### config.mk
export PLATFORM = ihp-sg13g2
export DESIGN_NAME = hazard_stall_ctrl
export DESIGN_NICKNAME = d
export VERILOG_FILES = /design/src/rtl/hazard_stall_ctrl.sv
export SDC_FILE = /design/constraint.sdc
export NUM_CORES = 1
export LEC_CHECK = 0
export ABC_AREA = 1
export CAP_MARGIN = 20
export CORE_UTILIZATION = 30
export CTS_BUF_LIST = sg13g2_buf_8
export CTS_CLUSTER_SIZE = 7
export DETAILED_ROUTE_END_ITERATION = 16
export DONT_BUFFER_PORTS = 1
export MAX_ROUTING_LAYER = Metal4
export PLACE_DENSITY = 0.51
export SKIP_LAST_GASP = 1
export SYNTH_ARGS = -nofsm -noshare
export SYNTH_HDL_FRONTEND = slang
export SYNTH_SLANG_ARGS = --single-unit
export TNS_END_PERCENT = 10
### constraint.sdc
create_clock -name clk -period 2.32 [get_ports clk]
set_input_delay 0.348 -clock clk [delete_from_list [all_inputs] [get_ports clk]]
set_output_delay 0.348 -clock clk [all_outputs]
set_load 0.05 [all_outputs]
### src/rtl/hazard_stall_ctrl.sv
// hazard_stall_ctrl: central stall / bubble controller for the 5-stage LC-3b
// pipeline. Combines the ID-stage load-use check with the I-cache and D-cache
// handshakes. It drives the front (PC, IF/ID) and back (ID/EX, EX/MEM, MEM/WB)
// stall lines and the ID/EX bubble insert. It also holds an I-cache response
// that returns early while the pipeline is stalled, and runs a sticky
// watchdog on memory waits.
//
// Optional build macro HAZARD_PERF_CNT_EN adds the perf_clear input and two
// free-running performance counters: perf_mem_stall and perf_bubbles.
module hazard_stall_ctrl #(
    parameter int MEM_TIMEOUT = 1024,
    parameter int CNT_W       = 32
) (
    input  logic       clk,
    input  logic       reset,
    input  logic       id_valid,
    input  logic [2:0] id_sr1_reg,
    input  logic [2:0] id_sr2_reg,
    input  logic       id_uses_sr1,
    input  logic       id_uses_sr2,
    input  logic       ex_valid,
    input  logic [2:0] ex_dest,
    input  logic       ex_load_regfile,
    input  logic       ex_mem_read,
    input  logic       imem_read,
    input  logic       imem_resp,
    input  logic       dmem_req,
    input  logic       dmem_resp,
    output logic       front_stall,
    output logic       back_stall,
    output logic       id_ex_bubble,
    output logic       imem_read_mask,
    output logic       fetch_latch_en,
    output logic       err_timeout
`ifdef HAZARD_PERF_CNT_EN
    ,
    input  logic             perf_clear,
    output logic [CNT_W-1:0] perf_mem_stall,
    output logic [CNT_W-1:0] perf_bubbles
`endif
);

    typedef enum logic [1:0] {
        ST_RUN      = 2'd0,
        ST_BUBBLE   = 2'd1,
        ST_MEM_WAIT = 2'd2
    } state_t;

    // The watchdog counter only has to reach MEM_TIMEOUT, where it saturates.
    localparam int WC_W = (MEM_TIMEOUT < 1) ? 1 : $clog2(MEM_TIMEOUT + 1);
    localparam logic [WC_W-1:0] WC_LIMIT = WC_W'(MEM_TIMEOUT);

    state_t          state_q, state_d;
    logic            imem_done_q, imem_done_d;
    logic [WC_W-1:0] wait_cnt_q, wait_cnt_d;
    logic            err_q, err_d;

    logic            imem_busy;
    logic            dmem_busy;
    logic            mem_busy;
    logic            load_use;
    logic            front_stall_w;

    // Source-operand match against the ID/EX destination, one lane per source.
    logic [2:0] src_reg [2];
    logic [1:0] src_use;
    logic [1:0] src_hit;

    assign src_reg[0] = id_sr1_reg;
    assign src_reg[1] = id_sr2_reg;
    assign src_use    = {id_uses_sr2, id_uses_sr1};

    genvar gi;
    generate
        for (gi = 0; gi < 2; gi++) begin : g_src
            assign src_hit[gi] = src_use[gi] & (src_reg[gi] == ex_dest);
        end
    endgenerate

    // Memory waits. An I-cache response that is already held does not count
    // as busy, because the fetch is not re-issued.
    assign imem_busy = imem_read & ~imem_resp & ~imem_done_q;
    assign dmem_busy = dmem_req & ~dmem_resp;
    assign mem_busy  = imem_busy | dmem_busy;

    // A load in EX feeds a register that the ID instruction reads.
    assign load_use = id_valid & ex_valid & ex_mem_read & ex_load_regfile & (|src_hit);

    assign front_stall_w  = mem_busy | load_use;
    assign front_stall    = front_stall_w;
    assign back_stall     = mem_busy;
    assign id_ex_bubble   = load_use & ~mem_busy;
    assign imem_read_mask = imem_done_q;
    assign fetch_latch_en = imem_read & imem_resp & ~imem_done_q & front_stall_w;
    assign err_timeout    = err_q;

    // The early-fetch flag sets when the I-cache answers during a stall. It
    // clears on the first cycle the front end moves, and clearing wins.
    always_comb begin
        imem_done_d = imem_done_q;
        if (imem_read & imem_resp & (dmem_busy | load_use)) begin
            imem_done_d = 1'b1;
        end
        if (!front_stall_w) begin
            imem_done_d = 1'b0;
        end
    end

    // Next-state logic. A memory wait always takes priority over a load-use
    // bubble. When the wait ends, the bubble is raised combinationally in the
    // same exit cycle.
    always_comb begin
        state_d = state_q;
        case (state_q)
            ST_RUN: begin
                if (mem_busy) begin
                    state_d = ST_MEM_WAIT;
                end else if (load_use) begin
                    state_d = ST_BUBBLE;
                end
            end
            ST_BUBBLE: begin
                if (mem_busy) begin
                    state_d = ST_MEM_WAIT;
                end else begin
                    state_d = ST_RUN;
                end
            end
            ST_MEM_WAIT: begin
                if (!mem_busy) begin
                    state_d = ST_RUN;
                end
            end
            default: state_d = ST_RUN;
        endcase
    end

    // Watchdog. The count restarts on entry to MEM_WAIT, steps once per
    // MEM_WAIT cycle and saturates. The error is sticky until reset.
    always_comb begin
        wait_cnt_d = wait_cnt_q;
        if ((state_q != ST_MEM_WAIT) && (state_d == ST_MEM_WAIT)) begin
            wait_cnt_d = '0;
        end else if ((state_q == ST_MEM_WAIT) && (wait_cnt_q != WC_LIMIT)) begin
            wait_cnt_d = wait_cnt_q + 1'b1;
        end
        err_d = err_q | (wait_cnt_d == WC_LIMIT);
    end

    // State registers with asynchronous reset.
    always_ff @(posedge clk or posedge reset) begin
        if (reset) begin
            state_q     <= ST_RUN;
            imem_done_q <= 1'b0;
            wait_cnt_q  <= '0;
            err_q       <= 1'b0;
        end else begin
            state_q     <= state_d;
            imem_done_q <= imem_done_d;
            wait_cnt_q  <= wait_cnt_d;
            err_q       <= err_d;
        end
    end

`ifdef HAZARD_PERF_CNT_EN
    logic [CNT_W-1:0] perf_mem_stall_q, perf_mem_stall_d;
    logic [CNT_W-1:0] perf_bubbles_q, perf_bubbles_d;

    // Counter next values. A clear overrides the increment, and both
    // counters wrap.
    always_comb begin
        perf_mem_stall_d = perf_mem_stall_q;
        perf_bubbles_d   = perf_bubbles_q;
        if (perf_clear) begin
            perf_mem_stall_d = '0;
            perf_bubbles_d   = '0;
        end else begin
            if (mem_busy) begin
                perf_mem_stall_d = perf_mem_stall_q + 1'b1;
            end
            if (load_use & ~mem_busy) begin
                perf_bubbles_d = perf_bubbles_q + 1'b1;
            end
        end
    end

    // Performance counter registers.
    always_ff @(posedge clk or posedge reset) begin
        if (reset) begin
            perf_mem_stall_q <= '0;
            perf_bubbles_q   <= '0;
        end else begin
            perf_mem_stall_q <= perf_mem_stall_d;
            perf_bubbles_q   <= perf_bubbles_d;
        end
    end

    assign perf_mem_stall = perf_mem_stall_q;
    assign perf_bubbles   = perf_bubbles_q;
`else
    // Counters are absent. The width parameter stays referenced so that
    // both builds share one parameter list.
    logic [CNT_W-1:0] perf_unused;
    assign perf_unused = '0;
`endif

endmodule

==> impl_metrics.py, run 1 <==
metrics = {
    "outcome": {
        "outcome": "finished clean",
    },
    "floorplanning": {
        "tap_cells": 0,
        "die_area_um2": 11400,
        "io_pins": 27,
        "rows": 18,
        "dieWidth_um": 107,
        "die_h_um": 107,
        "core_area_um2": 4870,
        "start_util_pct": 31.8,
    },
    "pwr": {
        "p_sw_share_pct": 17.9,
        "clkPwrFrac_pct": 34.5,
        "p_comb_share_pct": 9.1,
        "powerDensity_nw_per_um2": 397,
        "p_seq_share_pct": 56.4,
        "p_int_uw": 552,
        "power_leakage_nw": 202,
        "switching_power_uw": 120,
        "ir_drop_uv": 2810,
    },
    "cts": {
        "cts_tree": "done",
        "clockBufferDepth": 2,
        "clk_pin_slew_ns": 0.02,
        "postCtsSetupBuffers": 0,
        "cts_root_buf": "buf_8",
        "htreeDepth": 2,
        "cts_buffers": 5,
        "cts_hold_buf": 0,
        "ctsResizeCount": 0,
        "clkSinkCount": 15,
        "clock_latency_ns": 0.14,
    },
    "timing": {
        "relSlewSlack_pct": 81.7,
        "slew_violations": 0,
        "finalSetupViolations": 0,
        "period_share_pct": 73.9,
        "hold_violations": 0,
        "rsz0062_at_grt": "false",
        "fmax_mhz": 584,
        "min_period_ns": 1.71,
        "fin_skew_ns": 0.000961,
        "worst_pin_slew_ns": 0.459,
        "tns_ns": 0,
        "drv_fanout": 0,
        "setup_slack_ns": 0.606,
    },
    "synth": {
        "yosysUniqueCellTypes": 22,
        "yosys_warnings": 1,
        "syn_avg_cell_area_um2": 14.3,
        "synth.cell_area_um2": 1550,
        "yosysSeqAreaShare_pct": 47.4,
        "syn-num-nets": 129,
        "syn_inst": 108,
        "synth-seq-cells": 15,
    },
    "detailed_routing": {
        "drtIter0Drc": 36,
        "wl_mm": 2.59,
        "drc": 0,
        "antenna_left": 0,
        "routedWlPerCell_um": 22.1,
        "drt-vias-per-instance": 5.50,
        "dr.pass1.iters": 3,
        "vias": 644,
    },
    "global_route": {
        "gr-usage-all-layers_pct": 5.08,
        "gr-max-usage-layer": "Metal2",
        "grt_pass1_vias": 699,
        "antenna_found_initial": 0,
        "grt_pass1_wl_mm": 4.36,
        "grt_overflow": 0,
        "grt_max_degree": 9,
        "grtUsagemetal2_pct": 9.55,
        "grt_util_metal4_pct": 0,
        "grtUsagemetal3_pct": 5.54,
    },
    "job": {
        "maxCapViolCount": 0,
    },
    "placed_design": {
        "dpl.hpwl_mm": 2.20,
        "port_buffers": 0,
        "gp_congestion": 0.653,
        "dpl_cell_area_um2": 1570,
        "place_ws_ns": 0.691,
    },
    "finish": {
        "synthToLayoutAreaGrowth_pct": 9.37,
        "antenna_cells": 0,
        "nNetsFinal": 139,
        "drive_gt1_share_pct": 14.5,
        "post-route-util_pct": 34.8,
        "final_cell_area_um2": 1690,
    },
    "critical_path": {
        "cp_slowest_cell": "nor2_1",
        "cpPeakStageDelay_ns": 0.42,
        "path_cells": "inv_1, nand3b_1, nand2_1, buf_1, nor2_1",
        "worstSetupEndpointType": "output pin",
        "crit_type": "flip-flop to output pin",
        "path_buf_inv": 2,
        "critPathArrivalTime_ns": 1.37,
        "required_ns": 1.97,
        "path_max_fanout": 3,
        "start_kind": "flip-flop",
        "worst_path_dominant_cell_family": "simple AND/OR/NAND/NOR gates",
    },
    "min_path": {
        "hp-class": "flip-flop to flip-flop",
    },
}
==> routing by layer <==
layer   share of wire [%]  vias to the layer above  wire length (um)
Metal3                 41                        3              1050
Metal4               0.27                        0                 7
Metal5                  0                        -                 0
Metal2                 59                      271              1530
Metal1                  -                      370                 -
==> synth_stat cells <==
cell type / n / share of area (%)
nor2_1: 10 / 4.7
o21ai_1: 2 / 1.2
nand2_2: 5 / 3.5
nand4_1: 3 / 2.1
inv_4: 1 / 0.70
nor3_1: 7 / 4.1
and2_1: 1 / 0.59
nand3_1: 8 / 4.7
nor4_1: 1 / 0.70
nor2b_2: 2 / 1.6
inv_1: 20 / 7.0
a21o_1: 1 / 0.82
nand2_1: 13 / 6.1
a22oi_1: 1 / 0.70
nor2_2: 3 / 2.1
nor2b_1: 1 / 0.59
nand2b_1: 2 / 1.2
nor3_2: 1 / 1.1
dfrbpq_1: 15 / 47
nand3b_1: 1 / 0.82
xnor2_1: 7 / 6.6
a21oi_1: 3 / 1.8
==> stage by stage <==
stage | hold WS (ns) | total power [mW] | instances
floorplan | 0.266 | 0.430 | 108
global placement | 0.293 | 0.443 | 111
detailed placement | 0.293 | 0.443 | 111
CTS | 0.300 | 0.678 | 117
global route | 0.317 | 0.701 | 117
finish | 0.298 | 0.672 | 117
==> flip-flops by register name, summed over array words and instances (netlist names) <==
name and count:
state_q 2, wait_cnt_q 11, imem_read_mask 1, err_timeout 1
==> power by group through the flow <==
stage | clock, mW | sequential (mW) | combinational [mW]
after floorplan | 0 | 0.379 | 0.0507
after global placement | 0 | 0.381 | 0.0615
after detailed placement | 0 | 0.382 | 0.0617
after CTS | 0.236 | 0.379 | 0.0620
after global routing | 0.249 | 0.381 | 0.0707
final | 0.232 | 0.379 | 0.0610
==> area by class of cell <==
type / count / area [um2]
multi-input combinational: 72 / 695
clock buffer: 5 / 118
sequential: 15 / 735
timing repair buffer: 3 / 21.8
fill: 332 / 3170
clock inverter: 1 / 5.44
inverter: 21 / 120
==> final timing paths <==
| path | from | end | slack [ns] | cells past startpoint |
|---|---|---|---|---|
| hold / removal | state_q[0]$_DFF_PP0_ | state_q[0]$_DFF_PP0_ | 0.30 | 1 |
| min in group asynchronous | reset | wait_cnt_q[9]$_DFF_PP0_ | 0.50 | 1 |
| max in group asynchronous | reset | wait_cnt_q[4]$_DFF_PP0_ | 1.52 | 2 |
| setup / recovery | imem_read_mask$_DFFE_PP0P_ | id_ex_bubble | 0.61 | 5 |
| setup reg to reg | imem_read_mask$_DFFE_PP0P_ | err_timeout$_DFF_PP0_ | 0.71 | 13 |
| hold reg to reg | state_q[0]$_DFF_PP0_ | state_q[0]$_DFF_PP0_ | 0.30 | 1 |
==> cells in the final DEF (no fill, tap or decap), types with 3 or more instances in the layout <==
cell,count
nand2_1,13
a21oi_1,3
buf_8,5
nor2_2,3
nor2_1,10
nand4_1,3
nand2_2,5
buf_1,3
dfrbpq_1,15
nor3_1,7
xnor2_1,7
inv_1,21
nand3_1,8
==> logic make-up (layout without fill, tap and decap cells) <==
family / after synthesis / after routing / share of synthesized area (%)
AND/OR/NAND/NOR: 58 / 58 / 33.8
AO/OA/AOI/OAI: 7 / 7 / 4.45
XOR/XNOR: 7 / 7 / 6.56
buffers and inverters: 21 / 30 / 7.73
flip-flops: 15 / 15 / 47.4
Power figures use the tool's default switching activity.
==> inputs of run 2 (changes only) <==
--- a/config.mk
+++ b/config.mk
@@ -5,7 +5,7 @@
 export SDC_FILE = /design/constraint.sdc
 export NUM_CORES = 1
 export LEC_CHECK = 0
-export ABC_AREA = 1
+export ABC_AREA = 0
 export CAP_MARGIN = 20
 export CORE_UTILIZATION = 30
 export CTS_BUF_LIST = sg13g2_buf_8
@@ -13,7 +13,7 @@
 export DETAILED_ROUTE_END_ITERATION = 16
 export DONT_BUFFER_PORTS = 1
 export MAX_ROUTING_LAYER = Metal4
-export PLACE_DENSITY = 0.51
+export PLACE_DENSITY = 0.53
 export SKIP_LAST_GASP = 1
 export SYNTH_ARGS = -nofsm -noshare
 export SYNTH_HDL_FRONTEND = slang
==> constraint.sdc (replaced) <==
create_clock -name clk -period 1.5 [get_ports clk]
set_input_delay 0.225 -clock clk [delete_from_list [all_inputs] [get_ports clk]]
set_output_delay 0.225 -clock clk [all_outputs]
set_load 0.05 [all_outputs]
==> impl_metrics.py, run 2 <==
metrics = {
    "critical_path": {
        "path_buf_inv": 1,
        "worstSetupEndpointType": "output pin",
        "cp_slowest_cell": "buf_1",
        "worst_path_dominant_cell_family": "simple AND/OR/NAND/NOR gates",
        "crit_type": "input port to output pin",
        "required_ns": 1.27,
        "cpPeakStageDelay_ns": 0.24,
        "critPathArrivalTime_ns": 1.01,
        "path_cells": "xnor2_1, nand4_1, a21oi_1, nor2_1, nor3_1, buf_1",
        "path_max_fanout": 3,
        "start_kind": "input port",
    },
    "finish": {
        "nNetsFinal": 132,
        "seqCellArea_um2": 735,
        "reg_top3": "wait_cnt_q: 11 flops, state_q: 2 flops",
        "drive_gt1_share_pct": 8.18,
        "antenna_cells": 0,
        "layout_commonest_cell": "dfrbpq_1",
        "regMostFlops": "wait_cnt_q",
        "final_cell_mix": "15 x dfrbpq_1, 14 x nor2_1, 11 x xnor2_1",
        "fillers": 317,
        "multi_input_area_um2": 824,
        "synthToLayoutAreaGrowth_pct": 9.57,
        "largest_register_ffs": 11,
    },
    "pwr": {
        "ir_drop_uv": 2170,
        "power_leakage_nw": 206,
        "powerDensity_nw_per_um2": 620,
    },
    "detailed_routing": {
        "dr.pass1.iters": 4,
        "antenna_left": 0,
        "vias": 663,
        "routedWlPerCell_um": 24.4,
        "drtIter0Drc": 83,
        "drc": 0,
        "drt-vias-per-instance": 6.03,
        "wl_mm": 2.69,
    },
    "timing": {
        "tns_ns": 0,
        "fmax_mhz": 811,
        "period_share_pct": 82.2,
        "hold_violations": 0,
        "fin_skew_ns": 0.00172,
        "finalSetupViolations": 0,
        "relSlewSlack_pct": 87.1,
        "min_period_ns": 1.23,
        "rsz0062_at_grt": "false",
        "slew_violations": 0,
        "worst_pin_slew_ns": 0.323,
        "drv_fanout": 0,
        "holdWs_ns": 0.230,
    },
    "floorplanning": {
        "io_pins": 27,
        "die_h_um": 108,
        "core_area_um2": 4930,
        "start_util_pct": 32.3,
        "rows": 18,
        "dieWidth_um": 108,
        "die_area_um2": 11600,
        "tap_cells": 0,
    },
    "cts": {
        "cts_root_buf": "buf_8",
        "clk_pin_slew_ns": 0.02,
        "clockBufferDepth": 2,
        "cts_hold_buf": 0,
        "clkSinkCount": 15,
        "htreeDepth": 2,
        "clock_latency_ns": 0.14,
        "postCtsSetupBuffers": 0,
        "cts_tree": "done",
        "cts_buffers": 5,
        "ctsResizeCount": 0,
    },
    "global_route": {
        "grt_max_degree": 9,
        "gr-usage-all-layers_pct": 5.09,
        "grt_overflow": 0,
        "antenna_found_initial": 0,
        "grt_pass1_wl_mm": 4.44,
        "grt_pass1_vias": 728,
    },
    "synth": {
        "syn_inst": 100,
        "synth.cell_area_um2": 1590,
        "synth-seq-cells": 15,
        "synth_flop_cell": "dfrbpq_1",
        "syn-num-nets": 121,
        "yosys_warnings": 1,
        "syn_avg_cell_area_um2": 15.9,
        "synth_area_leaders": "dfrbpq_1 46%, xnor2_1 10%, nor2_1 6.4%",
        "synthTopCellsByCount": "15 x dfrbpq_1, 14 x nor2_1, 11 x xnor2_1",
        "synth.most_common_cell": "dfrbpq_1",
        "yosysSeqAreaShare_pct": 46.1,
        "yosysTopAreaCell": "dfrbpq_1",
        "yosysUniqueCellTypes": 25,
        "netlist.area_leader.share_pct": 46.1,
    },
    "placed_design": {
        "port_buffers": 0,
        "gp_congestion": 0.776,
        "dpl.hpwl_mm": 2.19,
    },
    "min_path": {
        "hp-class": "input port to flip-flop",
    },
    "outcome": {
        "outcome": "finished clean",
    },
    "job": {
        "maxCapViolCount": 0,
    },
}
[run 2: metrics by stage]
step | cell area, um2 | setup slack (ns) | total power [mW] | util, % | cells
global placement | 1620 | 0.301 | 0.730 | 32.9 | 104
CTS | 1750 | 0.275 | 1.09 | 35.4 | 110
detailed placement | 1620 | 0.278 | 0.730 | 32.9 | 104
finish | 1750 | 0.267 | 1.08 | 35.4 | 110
global route | 1750 | 0.144 | 1.12 | 35.4 | 110
floorplan | 1590 | 0.179 | 0.708 | - | 100
[run 2: logic make-up after synthesis]
logic type / after synthesis / share of synthesized area (%)
compound gates: 11 / 6.60
xor+xnor: 15 / 13.7
buf+inv: 6 / 2.16
flops: 15 / 46.1
mux: 1 / 1.14
simple gates: 52 / 30.3
[run 2: layer usage]
metal	share of wire [%]	vias to the layer above	wire, um	track usage [%]
Metal5	0	-	0	-
Metal4	0.74	0	20	0
Metal1	-	372	-	-
Metal2	53	287	1430	8.94
Metal3	46	4	1240	6.04
[run 2: path summary, 6_finish.rpt]
| kind | startpoint | to | slack (ns) | cells past startpoint |
|---|---|---|---|---|
| max | ex_dest[1] | fetch_latch_en | 0.27 | 6 |
| min | imem_read | imem_read_mask$_DFFE_PP0P_ | 0.23 | 2 |
| max reg2reg | wait_cnt_q[2]$_DFF_PP0_ | err_timeout$_DFF_PP0_ | 0.28 | 5 |
| min reg2reg | imem_read_mask$_DFFE_PP0P_ | imem_read_mask$_DFFE_PP0P_ | 0.31 | 2 |
| max in group asynchronous | reset | wait_cnt_q[7]$_DFF_PP0_ | 0.82 | 2 |
| min in group asynchronous | reset | imem_read_mask$_DFFE_PP0P_ | 0.40 | 1 |
[run 2: where the power goes]
group | switching (mW) | total, mW | internal, mW
clock | 0.110 | 0.357 | 0.246
combinational | 0.0572 | 0.0966 | 0.0394
sequential | 0.0375 | 0.629 | 0.592
[run 2: final cells by class]
| type | instances | area share [%] |
|---|---|---|
| multi-input cells | 79 | 47.2 |
| flip-flops and latches | 15 | 42.1 |
| clock buffers | 5 | 6.76 |
| repair buffers | 5 | 2.08 |
| inverters | 5 | 1.56 |
| clock inverters | 1 | 0.312 |
==> inputs of run 3 (changes only) <==
==> constraint.sdc (replaced) <==
create_clock -name clk -period 1.1 [get_ports clk]
set_input_delay 0.165 -clock clk [delete_from_list [all_inputs] [get_ports clk]]
set_output_delay 0.165 -clock clk [all_outputs]
set_load 0.05 [all_outputs]
==> impl_metrics.py, run 3 (synthesis results as in run 2) <==
metrics = {
    "outcome": {
        "outcome": "finished clean",
    },
    "finish": {
        "fillers": 306,
        "reg_top3": "wait_cnt_q: 11 flops, state_q: 2 flops",
        "layout_commonest_cell": "buf_1",
        "synthToLayoutAreaGrowth_pct": 23.0,
        "largest_register_ffs": 11,
        "antenna_cells": 0,
        "drive_gt1_share_pct": 13.3,
        "final_cell_area_um2": 1960,
        "nNetsFinal": 150,
        "regMostFlops": "wait_cnt_q",
        "final_cell_mix": "17 x buf_1, 15 x dfrbpq_1, 14 x nor2_1",
    },
    "global_route": {
        "antenna_found_initial": 0,
        "gr-usage-all-layers_pct": 5.45,
        "grt_pass1_wl_mm": 4.70,
        "grt_util_metal4_pct": 0,
        "gr-max-usage-layer": "Metal2",
        "grt_overflow": 0,
        "grtUsagemetal2_pct": 9.15,
        "grt_pass1_vias": 749,
        "grtUsagemetal3_pct": 6.79,
        "grt_max_degree": 9,
    },
    "detailed_routing": {
        "antenna_left": 0,
        "dr_wl_metal3_mm": 1.38,
        "dr.pass1.iters": 4,
        "wl_mm": 2.92,
        "drc": 0,
        "dr_wl_metal4_um": 9,
        "drtIter0Drc": 32,
        "drt-vias-per-instance": 5.65,
        "vias": 723,
        "wl_metal2_mm": 1.53,
        "routedWlPerCell_um": 22.8,
    },
    "placed_design": {
        "dpl_cell_area_um2": 1830,
        "place_ws_ns": 0.0259,
        "gp_congestion": 0.782,
        "dpl.hpwl_mm": 2.42,
        "port_buffers": 0,
    },
    "floorplanning": {
        "die_area_um2": 11600,
        "die_h_um": 108,
        "io_pins": 27,
        "start_util_pct": 32.3,
        "tap_cells": 0,
        "dieWidth_um": 108,
        "core_area_um2": 4930,
        "rows": 18,
    },
    "pwr": {
        "power_leakage_nw": 197,
        "p_total_mw": 1.52,
        "ir_drop_uv": 3180,
        "powerDensity_nw_per_um2": 777,
    },
    "critical_path": {
        "r2r_start": "wait_cnt_q[2]$_DFF_PP0_",
        "crit_type": "flip-flop to flip-flop",
        "setup.worst_path.end": "err_timeout$_DFF_PP0_",
        "crit_start": "wait_cnt_q[2]$_DFF_PP0_",
        "path_max_fanout": 3,
        "r2r_end": "err_timeout$_DFF_PP0_",
        "worstSetupEndpointType": "flip-flop",
        "critPathArrivalTime_ns": 1.10,
        "start_kind": "flip-flop",
        "path_cells": "nand4_1, buf_1, nor4_2, nand3b_1, a22oi_1, a21o_1",
        "reg2reg_depth": 6,
        "cp_slowest_cell": "dfrbpq_1",
        "r2r_slack_ns": 0.02,
        "cpPeakStageDelay_ns": 0.18,
        "required_ns": 1.12,
    },
    "timing": {
        "hold_violations": 0,
        "period_share_pct": 97.9,
        "finalSetupViolations": 0,
        "fmax_mhz": 929,
        "rsz0062_at_grt": "true",
        "fin_skew_ns": 0.00157,
        "setup_slack_ns": 0.0235,
        "relSlewSlack_pct": 89.6,
        "holdWs_ns": 0.165,
        "tns_ns": 0,
        "slew_violations": 0,
        "drv_fanout": 0,
        "min_period_ns": 1.08,
        "worst_pin_slew_ns": 0.261,
    },
    "cts": {
        "cts_buffers": 5,
        "postCtsSetupBuffers": 0,
        "clock_latency_ns": 0.14,
        "clk_pin_slew_ns": 0.02,
        "clockBufferDepth": 2,
        "cts_tree": "done",
        "clkSinkCount": 15,
        "ctsResizeCount": 0,
        "cts_root_buf": "buf_8",
        "htreeDepth": 2,
        "cts_hold_buf": 0,
    },
    "min_path": {
        "hp-class": "input port to flip-flop",
    },
    "job": {
        "maxCapViolCount": 0,
    },
}
[run 3: where the power goes]
part	internal (mW)	total (mW)	switching, mW
clock	0.336	0.491	0.155
sequential	0.807	0.838	0.0316
combinational	0.0816	0.194	0.112
total	1.22	1.52	0.298
[run 3: worst min path at each step]
stage | end | depth (start not counted) | slack [ns] | startpoint
2_1_floorplan | state_q[1]$_DFF_PP0_ | 1 | 0.28 | state_q[0]$_DFF_PP0_
3_3_place_gp | imem_read_mask$_DFFE_PP0P_ | 2 | 0.29 | imem_read_mask$_DFFE_PP0P_
3_5_place_dp | imem_read_mask$_DFFE_PP0P_ | 2 | 0.30 | imem_read_mask$_DFFE_PP0P_
4_1_cts | imem_read_mask$_DFFE_PP0P_ | 2 | 0.16 | imem_read
5_1_grt | imem_read_mask$_DFFE_PP0P_ | 2 | 0.17 | imem_read
6_report | imem_read_mask$_DFFE_PP0P_ | 2 | 0.17 | imem_read
[run 3: area by class of cell]
class / instances / area (um2) / area share (%)
clock inverter: 1 / 5.44 / 0.278
sequential: 15 / 735 / 37.5
clock buffer: 5 / 118 / 6.02
multi-input combinational: 79 / 838 / 42.8
inverter: 5 / 27.2 / 1.39
timing repair buffer: 23 / 236 / 12.0
[run 3: per-stage QoR]
step	utilization (%)	cells
6_report	39.7	128
5_1_grt	39.7	128
4_1_cts	39.6	128
3_5_place_dp	37.1	122
3_3_place_gp	37.1	122
2_1_floorplan	-	100
[run 3: critical path, delay by kind of cell (launching register included)]
kind	cells	cell delay [ns]
and+or+nand+nor	3	0.46
AOI/OAI and AO/OA	2	0.20
buffers and inverters	1	0.12
DFF	1	0.18
[run 3: per-layer routing]
metal   vias up  share of wire [%]
Metal3        8                 47
Metal4        0               0.31
Metal1      409                  -
Metal5        -                  0
Metal2      306                 52
